$ cat config.mk
export PLATFORM = asap7
export DESIGN_NAME = instruction_fetch_unit
export DESIGN_NICKNAME = d
export VERILOG_FILES = /design/src/rtl/instruction_fetch_unit.sv
export SDC_FILE = /design/constraint.sdc
export NUM_CORES = 1
export LEC_CHECK = 0
export BUFFER_PORTS_ARGS = -buffer_cell BUFx3_ASAP7_75t_R
export CORE_UTILIZATION = 55
export CORNER = TC
export DETAILED_ROUTE_END_ITERATION = 10
export HOLD_SLACK_MARGIN = 10.0
export PLACE_DENSITY = 0.8
export SETUP_SLACK_MARGIN = 2.0
export SLEW_MARGIN = 20
export SYNTH_ARGS = -nofsm -noshare
export SYNTH_HDL_FRONTEND = slang
export SYNTH_SLANG_ARGS = --single-unit
$ cat constraint.sdc
# times in ps, capacitances in fF
create_clock -name clk -period 1070 [get_ports clk]
set_input_delay 0 -clock clk [delete_from_list [all_inputs] [get_ports clk]]
set_output_delay 0 -clock clk [all_outputs]
set_load 5 [all_outputs]
$ cat src/rtl/instruction_fetch_unit.sv
// instruction_fetch_unit
//   Program-counter and fetch stage feeding the single-cycle riscv_cpu datapath.
//   A four-state FSM (FETCH -> RESP -> HOLD -> FETCH, or HOLD -> HALT) issues
//   one instruction-memory read per instruction. It captures the returned word
//   and holds it under a valid/ready handshake. On acceptance it advances the PC
//   to either pc+4 or the branch target pc+(imm<<1).
//
// Ports
//   clk          in   clock, all state changes on the rising edge
//   reset        in   synchronous active-high reset
//   address      out  instruction-memory word address, pc[ADDR_WIDTH+1:2]
//   mem_read     out  read strobe, high while in FETCH
//   mem_data     in   read data, valid the cycle after mem_read
//   instruction  out  held instruction word
//   pc           out  PC of the held or in-flight instruction
//   inst_valid   out  instruction is valid for the datapath (HOLD)
//   inst_ready   in   datapath accepts instruction this cycle
//   branch       in   branch control of the accepted instruction
//   zero         in   ALU zero flag of the accepted instruction
//   imm          in   immediate of the accepted instruction
//   misaligned   out  sticky: a computed next PC was not word aligned
module instruction_fetch_unit #(
  parameter logic [63:0] RESET_PC   = 64'h0,
  parameter int          ADDR_WIDTH = 10
) (
  input  logic                  clk,
  input  logic                  reset,
  output logic [ADDR_WIDTH-1:0] address,
  output logic                  mem_read,
  input  logic [63:0]           mem_data,
  output logic [63:0]           instruction,
  output logic [63:0]           pc,
  output logic                  inst_valid,
  input  logic                  inst_ready,
  input  logic                  branch,
  input  logic                  zero,
  input  logic [63:0]           imm,
  output logic                  misaligned
);

  typedef enum logic [1:0] {FETCH, RESP, HOLD, HALT} state_t;

  state_t      state;
  logic [63:0] next_pc;

  // Next-PC arithmetic is plain modulo-2^64 addition. The immediate is treated
  // as signed and shifted left by one, so imm[63] falls off the top.
  function automatic logic [63:0] calc_next_pc(input logic [63:0] cur,
                                               input logic        take,
                                               input logic [63:0] off);
    logic signed [63:0] offset;
    offset = $signed(off) <<< 1;
    calc_next_pc = take ? (cur + offset) : (cur + 64'd4);
  endfunction

  // Address is a pure slice of the PC. It wraps silently past the end of the
  // instruction memory.
  assign address = pc[ADDR_WIDTH+1:2];

  always_comb begin
    next_pc = calc_next_pc(pc, branch & zero, imm);
  end

  // mem_read and inst_valid are registered alongside the state so that they
  // are pure decodes of the current state, independent of inst_ready.
  always_ff @(posedge clk) begin
    if (reset) begin
      state       <= FETCH;
      pc          <= RESET_PC;
      instruction <= 64'd0;
      inst_valid  <= 1'b0;
      mem_read    <= 1'b1;
      misaligned  <= 1'b0;
    end else begin
      case (state)
        FETCH: begin
          state    <= RESP;
          mem_read <= 1'b0;
        end
        RESP: begin
          instruction <= mem_data;
          inst_valid  <= 1'b1;
          state       <= HOLD;
        end
        HOLD: begin
          if (inst_ready) begin
            inst_valid <= 1'b0;
            if (next_pc[1:0] == 2'b00) begin
              pc       <= next_pc;
              mem_read <= 1'b1;
              state    <= FETCH;
            end else begin
              // Leave pc on the offending instruction so it can be inspected.
              misaligned <= 1'b1;
              state      <= HALT;
            end
          end
        end
        HALT: begin
          state <= HALT;
        end
      endcase
    end
  end

endmodule

==> Word-level counts from Yosys, hierarchy flattened <==
Index checks and enable logic that the tools add are counted.
{ "totals": {"reg_bits": 133, "inputBits": 133, "output_inout_bits": 141, "wordCells": 32} }
{ "op_classes": {"addsub": 2, "eq_ne": 5, "muxes": 9, "bitwise": 2, "n_reduce_logical": 8} }
{ "ops": {"columns": ["op", "count"], "rows": [
  ["$add A64 B3 Y64 const B", 1],
  ["$add A64 B64 Y64", 1],
  ["$mux W64", 1],
  ["$reduce_and A3 Y1", 3],
  ["$pmux W2 S4", 1],
  ["$eq A2 B2 Y1 const B", 2],
  ["$logic_not A2 Y1", 2],
  ["$mux W2", 2],
  ["$ne A2 B2 Y1 const B", 2],
  ["$pmux W1 S2", 2],
  ["$reduce_bool A2 Y1", 2],
  ["$mux W1", 3],
  ["$eq A2 B1 Y1 const B", 1],
  ["$reduce_and A2 Y1", 1],
  ["$and A1 B1 Y1", 1],
  ["$not A1 Y1", 1]
]} }

==> Logic depth before layout (Yosys ltp) <==
Gate-level depths: netlist (run 1).
{ "logic_depth": {"ltp_word": 6, "depth_mapped": 14, "depth_no_buf": 14} }

==> Least setup slack after synthesis (run 1) <==
Ideal clock, no wire load.
{ "synth_path": {"path_type": "reg-to-reg", "start": "reg pc[4]", "end": "reg pc[54]", "setup_time_ps": 20.2, "arrival_ps": 501.5, "required_ps": 1049.8, "setup_slack_ps": 548.2, "path_stages_with_launch": 13, "path_buffers": 1, "synth_period_minus_slack_ps": 521.8, "cell_sequence": "DFFHQNx1 -> OR5x1 -> OR5x1 -> BUFx3 -> OR3x1 -> OR3x1 -> OR3x1 -> OR5x1 -> OR3x1 -> NOR2x1 -> OAI21x1 -> OA211x2 -> AOI211x1"} }
{ "synth_between": {"elab_chain_len": 2, "elab_cells_between_ends": 3, "cone_classes": "2 x add/sub; 1 x mux"} }
{ "synth_lines": {"columns": ["item", "line_no", "rtl"], "rows": [
  ["from (decl)", "32", "output logic [63:0] pc,"],
  ["from (signal assigned)", "89", "pc <= next_pc;"],
  ["$add A64 B3 Y64 or $add A64 B64 Y64 (tied branches)", "53", "calc_next_pc = take ? (cur + offset) : (cur + 64'd4);"],
  ["$mux W64 *", "53", null]
]} }
Mark *: on every way between the ends. The rest lies on a longest branch, timed or not.
A chain may end at the register's enable or synchronous reset.

==> Final worst setup path (run 1) <==
Same ends and word-level chain as after synthesis.

==> summary.md, run 1 <==
The tools report the total inserted antenna cells as 0. The critical hold path startpoint was imm[24]. The tools report the setup TNS after final layout as 0 ps. The logs give 1 for the number of warnings reported in the yosys synthesis log and 38.5 sq um for the area of all sequential standard cells.

In the synthesized netlist the async set-or-reset flop fraction comes to 0%. Summing all multi-input logic gate instances after layout gives 132 sq um. The worst endpoint data arrival time is 664 ps, and the synthesized instance count is 1606. In this run, the number of DRC markers left after iteration 0 of detailed routing was 545. The tree is rooted in a BUFx4_ASAP7_75t_R. After the flow finishes, the layout carries non-filler instances totaling 2382. For the deepest level of the CTS H-tree, the log shows 4. After clock tree synthesis, the clock-pin slew on the worst setup and hold paths is 18 ps. The end-of-flow core utilization came out at 73.9%. Count of final max-slew check failures: 0.

The total die area was 413 sq um; the average wire per standard cell was 2.80 um. The mapped netlist covers 185 sq um. The count of clock tree sinks was 132; the count of filler cells inserted in the layout was 1470. Measured along the x axis, the die boundary spans 20.3 um.

The placer congestion estimate was 0.626; the clock network latency to the later pin of the worst-skew pair was 93 ps. The run gives 473 ps as the register-to-register path setup slack. The most used flip-flop cell after synthesis is DFFHQNx1_ASAP7_75t_R.

Per-cell via count in the routed design: 8.29. The tools report the worst hold endpoint as pc[25]$_SDFFE_PP0P_. For the pin with the worst max-slew slack, the measured transition is 254 ps. In this run the core area contains 67 standard-cell rows. The maximum clock frequency was 1670 MHz. Once the floorplan was initialized, standard cells occupied 55.9% of the core. For this block, the via count after detailed routing is 19735. The largest net degree at the start of global routing is 93, and the overall global routing resource usage is 18.1%. The setup fix buffers added after clock tree synthesis was 0; the worst slew margin relative to its limit was 20.8%. The number of failing hold endpoints at the final stage came out at 0. The routed design has 6670 um of wire. The tools report the source of the critical timing path as pc[4]$_SDFFE_PP0P_. For the post-cts resize count, the log shows 0. The first-pass GRT wire length came out at 9440 um. The HPWL after detailed placement is 3810 um. After detailed routing, the M4 layer carries 954 um of wire. The analysis attributes to cell leakage a power of 0.249 uW. The post-route M2 wirelength is 1900 um.

For this run, the register share of the synthesized area comes to 20.9%. Each instance of the synthesized netlist takes up on average 0.115 sq um. The final critical delay including setup and external delays came out at 597 ps. The power per cell area works out to 2510 nW/um^2. Counting instances, the worst hold path has a depth of 7. The tools report the final setup slack of the worst path as 473 ps. The number of nets in the synthesized netlist is 1740.

The worst reg2reg path depth is 11. The fraction of final layout cells sized beyond drive strength 1 was 57.7%; the post-synthesis sequential element count was 132. The number of design rule violations left after detail routing is 0. The final setup violation count was 0; the final layout net count was 2369.

Relative to the synthesized area, the layout overhead comes to 32.2%. In this run the worst path has a maximum fanout of 6. Worst flop-to-flop path startpoint: pc[4]$_SDFFE_PP0P_. Number of global-route vias before repair: 17544.

The worst setup path is of the flip-flop to flip-flop kind. TritonCTS built the clock tree. Yosys attributes the largest share of cell area to DFFHQNx1_ASAP7_75t_R, AO21x1_ASAP7_75t_R, XNOR2x2_ASAP7_75t_R. The portion of synthesized cell area occupied by the leading cell type was 20.9%; the number of cells in the design after placement was 1928. Clock skew on the completed layout was measured at 10.8 ps. Synthesis instantiated 41 different standard cells from the library.

The clock passes through at most 2 buffers. Setup repair after global routing left no endpoint under its margin. IR analysis of the VDD net gives a maximum drop of 1.56 mV. Overall power consumption after layout is estimated at 613 uW. The TritonCTS buffer count is 17, and the required arrival time at the worst endpoint is 1137 ps. The largest total area in the synthesized netlist belongs to DFFHQNx1_ASAP7_75t_R. The worst register-to-register path ends at pc[54]$_SDFFE_PP0P_.

The run gives 4 as the first-pass iteration count of the detailed router. 274 I/O pins were placed. The worst setup path is launched from a flip-flop. The quantity of I/O buffers inserted on ports works out to 271. The number of maximum-capacitance violations is 0. The amount of wire on M3 after detailed routing came out at 3390 um. The tools report the type of destination of the critical path as a flip-flop.

Global routing finished with a remaining overflow of 0. Worst min-delay path category: input port to flip-flop. In this run the remaining antenna-violating nets after routing total 0.

The floorplan step set the die height to 20.3 um. The run finished with clean final reports. The core box area was 330 sq um. The final period utilization was 55.8%; the placement-stage worst setup slack was 500 ps.
-- per-layer routing --
layer / share of wire (%) / track usage (%)
M2: 28 / 36.1
M3: 51 / 40.4
M4: 14 / 4.89
M5: 6.3 / 5.77
M6: 0.090 / 0.123
M7: 0.090 / 0.0825
-- sequential cells by signal, summed over array words and instances, names as in the netlist --
name,count
instruction,64
inst_valid,1
state,2
pc,63
mem_read,1
misaligned,1
-- critical path: stages, from the launching register on --
cell	delay (ps)
DFFHQNx1_ASAP7_75t_R	74
OR5x1_ASAP7_75t_R	63
OR5x1_ASAP7_75t_R	74
OR3x1_ASAP7_75t_R	55
OR3x1_ASAP7_75t_R	51
OR3x1_ASAP7_75t_R	45
OR5x1_ASAP7_75t_R	73
OR3x1_ASAP7_75t_R	49
NOR2x1_ASAP7_75t_R	22
OAI21x1_ASAP7_75t_R	11
OA211x2_ASAP7_75t_R	36
AOI211x1_ASAP7_75t_R	16
-- how the worst max path moves through the flow --
| stage | depth (start not counted) | to | slack, ps |
|---|---|---|---|
| final | 11 | pc[54]$_SDFFE_PP0P_ | 473 |
| after global routing | 11 | pc[54]$_SDFFE_PP0P_ | 471 |
| after CTS | 11 | pc[54]$_SDFFE_PP0P_ | 486 |
| after detailed placement | 11 | pc[54]$_SDFFE_PP0P_ | 500 |
| after global placement | 11 | pc[54]$_SDFFE_PP0P_ | 502 |
| after floorplan | 12 | pc[54]$_SDFFE_PP0P_ | 548 |
-- layout make-up --
| class | count | area share [%] |
|---|---|---|
| Sequential cell | 132 | 15.8 |
| Multi-Input combinational cell | 1207 | 54.0 |
| Tap cell | 134 | 1.60 |
| Timing Repair Buffer | 701 | 22.7 |
| Clock buffer | 19 | 1.61 |
| Inverter | 175 | 3.15 |
| Clock inverter | 13 | 1.15 |
| Tie cell | 1 | 0.0179 |
-- cell usage in the layout, fill, tap and decap left out, types with 45 or more instances in the layout --
master and n:
DFFHQNx1_ASAP7_75t_R 131, BUFx2_ASAP7_75t_R 421, OA21x2_ASAP7_75t_R 68, NAND2x1_ASAP7_75t_R 56, AND2x2_ASAP7_75t_R 149, OA211x2_ASAP7_75t_R 131
BUFx3_ASAP7_75t_R 279, XNOR2x2_ASAP7_75t_R 100, INVx1_ASAP7_75t_R 173, OR3x1_ASAP7_75t_R 62, AND3x1_ASAP7_75t_R 57, OR2x2_ASAP7_75t_R 45
AO21x1_ASAP7_75t_R 231
-- report_power, final --
| part | total [uW] | internal (uW) | switching [uW] |
|---|---|---|---|
| Combinational | 261 | 126 | 135 |
| Clock | 167 | 85.3 | 81.3 |
| Sequential | 185 | 173 | 11.9 |
| Total | 613 | 384 | 228 |
-- per-stage QoR --
| step | area, sq um | hold slack (ps) |
|---|---|---|
| detailed placement | 206 | 34.5 |
| global route | 244 | 9.95 |
| finish | 244 | 9.31 |
| floorplan | 185 | 19.4 |
| CTS | 242 | -6.48 |
| global placement | 206 | 34.4 |
-- cells by family after synthesis --
family | after synthesis | synth area share, %
buffers and inverters | 266 | 7.77
adder cells (fa/ha/maj) | 24 | 1.75
flip-flops | 132 | 20.9
XOR/XNOR | 116 | 10.1
other | 1 | 0.0237
AO/OA/AOI/OAI | 601 | 36.5
AND/OR/NAND/NOR | 466 | 23.1
-- Yosys cell counts (all sizes together) (6+ instances only) --
| library cell | n |
|---|---|
| INV | 175 |
| DFFHQN | 132 |
| XNOR2 | 100 |
| OR5 | 11 |
| NAND2 | 56 |
| OA21 | 68 |
| AO32 | 14 |
| AO22 | 10 |
| AND4 | 15 |
| NOR2 | 28 |
| MAJ | 23 |
| AOI211 | 14 |
| OAI21 | 34 |
| NAND3 | 6 |
| OR4 | 26 |
| OR3 | 62 |
| AOI21 | 36 |
| XOR2 | 16 |
| OA31 | 14 |
| BUF | 91 |
| AND2 | 149 |
| AND3 | 57 |
| OA211 | 131 |
| AO221 | 26 |
| OR2 | 45 |
| AND5 | 8 |
| AO21 | 231 |
-- what timing repair did --
| action | in CTS | in global routing |
|---|---|---|
| endpoints found under the hold margin | 117 | 23 |
| hold buffers | 393 | 28 |
| setup endpoints to repair | 0 | 0 |
Note: power is estimated with default switching activity, not from simulation.
==> run 2: changes to the inputs <==
--- a/config.mk
+++ b/config.mk
@@ -6,7 +6,7 @@
 export NUM_CORES = 1
 export LEC_CHECK = 0
 export BUFFER_PORTS_ARGS = -buffer_cell BUFx3_ASAP7_75t_R
-export CORE_UTILIZATION = 55
+export CORE_UTILIZATION = 52
 export CORNER = TC
 export DETAILED_ROUTE_END_ITERATION = 10
 export HOLD_SLACK_MARGIN = 10.0
==> constraint.sdc (replaced) <==
# times in ps, capacitances in fF
create_clock -name clk -period 510 [get_ports clk]
set_input_delay 0 -clock clk [delete_from_list [all_inputs] [get_ports clk]]
set_output_delay 0 -clock clk [all_outputs]
set_load 5 [all_outputs]
==> summary.md, run 2 (synthesis gave the netlist of run 1 again) <==
The logs give 0 for the number of design rule violations left after detail routing and 209 sq um for the post-place instance area. Dividing total power by cell area gives a power density of 5200 nW/um^2. The antenna violation net count after detailed routing is 0. Data arrives at the worst endpoint at 567 ps.

In the finished design, the share of the clock period the worst path needs comes to 97.8%. For the post-route M2 wirelength, the log shows 1910 um. The worst flop-to-flop path startpoint is pc[6]$_SDFFE_PP0P_. The maximum VDD drop came out at 2.48 mV. Buffers inserted during clock tree synthesis total 17. The analysis attributes to cell leakage a power of 0.253 uW. For this run the aggregate overflow at the end of global routing stands at 0. The tools report the first-pass iteration count of the detailed router as 4. The required arrival time at the worst endpoint came out at 578 ps. Setup repair after global routing left no endpoint under its margin. Counting along the longest clock path gives a buffer depth of 2. For the pin with the worst max-slew slack, the measured transition is 214 ps. The run gives 6250 um as the wire length reported by the detailed router.

The count of filler cells inserted in the layout is 1601, and the routed via count is 19359. Setup violations remaining at the end of the flow were counted as 0. Of all nets on the critical path, the largest fanout is 4.

The first global-routing pass estimated 9270 um of wire. Post-route clock skew: 6.11 ps. The post-route netlist has 57.8% of its cells at a drive strength greater than 1.

In this run the worst hold path is classified as input port to flip-flop. The congestion estimate from routability-driven global placement came to 0.639. The number of flip-flops in the largest register is 64. Setup slack on the worst reg-to-reg path comes out at 11 ps.

The run gives 0 as the number of failing hold endpoints at the final stage. The run finished with clean final reports. STA classifies the critical path startpoint as a flip-flop. In the final layout, the registers with the most flip-flops are instruction: 64 flops, pc: 63 flops, state: 2 flops. The final setup slack of the worst path came out at 11.2 ps. The final critical delay including setup and external delays was 499 ps; the routed wire length on M4 was 926 um. The region available for standard cell placement spans 350 sq um. Master cell of the clock root buffer: BUFx4_ASAP7_75t_R. Summed over all nets, the half-perimeter wirelength after detailed placement is 3990 um. Clock-pin slew was measured on the worst setup and hold paths at 17 ps. After the first detailed-routing iteration, the DRC count stood at 447. Derived from the worst setup path, the maximum achievable clock frequency is 2010 MHz.

The tree built by TritonCTS fans out to 132 sinks. Entering global routing, the biggest net connects 66 pins. The final layout contains 2378 nets. The worst setup path is of the flip-flop to flip-flop kind. The amount of wire on M3 after detailed routing was 3150 um; the floorplan die height was 20.8 um. The die span in x came out at 20.8 um. The tools report the clock network latency to the later pin of the worst-skew pair as 88 ps. The number of maximum-capacitance violations was 0. The source of the critical timing path was pc[6]$_SDFFE_PP0P_. The type of destination of the critical path was a flip-flop. In this run the number of H-tree levels came out at 4.

The total inserted antenna cells is 0. Counting cells, the worst reg-to-reg path comes to 11. The effective utilization at floorplan was 52.7%; the quantity of I/O buffers inserted on ports was 271. Hold timing on the final database bottoms out at a slack of 13.3 ps.

The per-cell via count in the routed design is 8.09. The run gives 0 as the count of final max-slew check failures. The critical path ends at pc[44]$_SDFFE_PP0P_.

274 I/O pins were placed. The tools report the setup TNS after final layout as 0 ps. Most common library cell in the layout ignoring fill and taps: BUFx2_ASAP7_75t_R. The run gives 16.7% as the overall global routing resource usage. The endpoint identified for the worst register-to-register timing path is pc[44]$_SDFFE_PP0P_. After routing the design area is 244 sq um.

TritonCTS built the clock tree. Leaving out fill and tap cells, the most frequent cells in the layout are BUFx2_ASAP7_75t_R, BUFx3_ASAP7_75t_R, AO21x1_ASAP7_75t_R. The die covers 434 sq um. For the worst slew margin relative to its limit, the log shows 33.1%.

Counting instances, the worst hold path has a depth of 6. The register with the most flip-flops in the final layout is instruction. After detailed routing, the average wire length per cell comes to 2.61 um. The count of standard-cell rows is 69, and the placement-stage worst setup slack is 14.3 ps. The number of global-route vias before repair came out at 17439.

Compared with the post-synthesis result, the final layout area differs by 32.1%.
[run 2: worst min-delay path by stage]
stage | to | slack (ps) | startpoint
after global placement | instruction[19]$_SDFFE_PP0P_ | 34 | mem_data[19]
final | pc[37]$_SDFFE_PP0P_ | 13 | imm[36]
after global routing | instruction[23]$_SDFFE_PP0P_ | 10 | mem_data[23]
after CTS | instruction[4]$_SDFFE_PP0P_ | 10 | mem_data[4]
after detailed placement | instruction[37]$_SDFFE_PP0P_ | 35 | mem_data[37]
after floorplan | instruction[0]$_SDFFE_PP0P_ | 19 | mem_data[0]
[run 2: area by class of cell]
type	count	area, sq um	area share, %
Clock buffer	22	4.68	1.92
Tie cell	1	0.0437	0.0179
Clock inverter	8	0.744	0.305
Inverter	175	7.68	3.15
Multi-Input combinational cell	1207	132	54.0
Tap cell	138	4.02	1.65
Timing Repair Buffer	710	56.5	23.2
Sequential cell	132	38.5	15.8
[run 2: what timing repair did]
action | 4_1_cts | 5_1_grt
hold endpoints to repair | 123 | 6
hold buffers | 393 | 6
setup buffers | 0 | 5
endpoints found under the setup margin | 0 | 2
resized for setup | 0 | 0
[run 2: metrics by stage]
stage	cells	util [%]	power, uW
5_1_grt	2393	69.7	1290
4_1_cts	2382	69.4	1240
3_3_place_gp	1959	59.7	832
6_report	2393	69.7	1270
2_1_floorplan	1606	-	725
3_5_place_dp	1959	59.7	835
[run 2: metal layers]
metal | share of wire (%) | track usage [%] | vias to the layer above
M2 | 31 | 35.2 | 10159
M6 | 0.032 | 0 | 0
M4 | 15 | 5.01 | 277
M5 | 4.1 | 4.56 | 8
M3 | 50 | 36.1 | 1903
M7 | 0 | 0 | -
M1 | - | - | 7012
[run 2: where the power goes]
| group | total, uW | internal [uW] | switching, uW |
|---|---|---|---|
| Clock | 342 | 200 | 142 |
| Sequential | 390 | 365 | 25.0 |
| Combinational | 535 | 263 | 272 |
[run 2: critical path, stage by stage, from the launching register on]
cell	delay [ps]
DFFHQNx1_ASAP7_75t_R	54
OR5x1_ASAP7_75t_R	61
OR5x1_ASAP7_75t_R	54
OR3x1_ASAP7_75t_R	38
OR3x1_ASAP7_75t_R	42
OR3x1_ASAP7_75t_R	41
OR5x1_ASAP7_75t_R	59
BUFx3_ASAP7_75t_R	27
OR3x1_ASAP7_75t_R	31
AO21x1_ASAP7_75t_R	22
OA211x2_ASAP7_75t_R	35
AOI211x1_ASAP7_75t_R	15
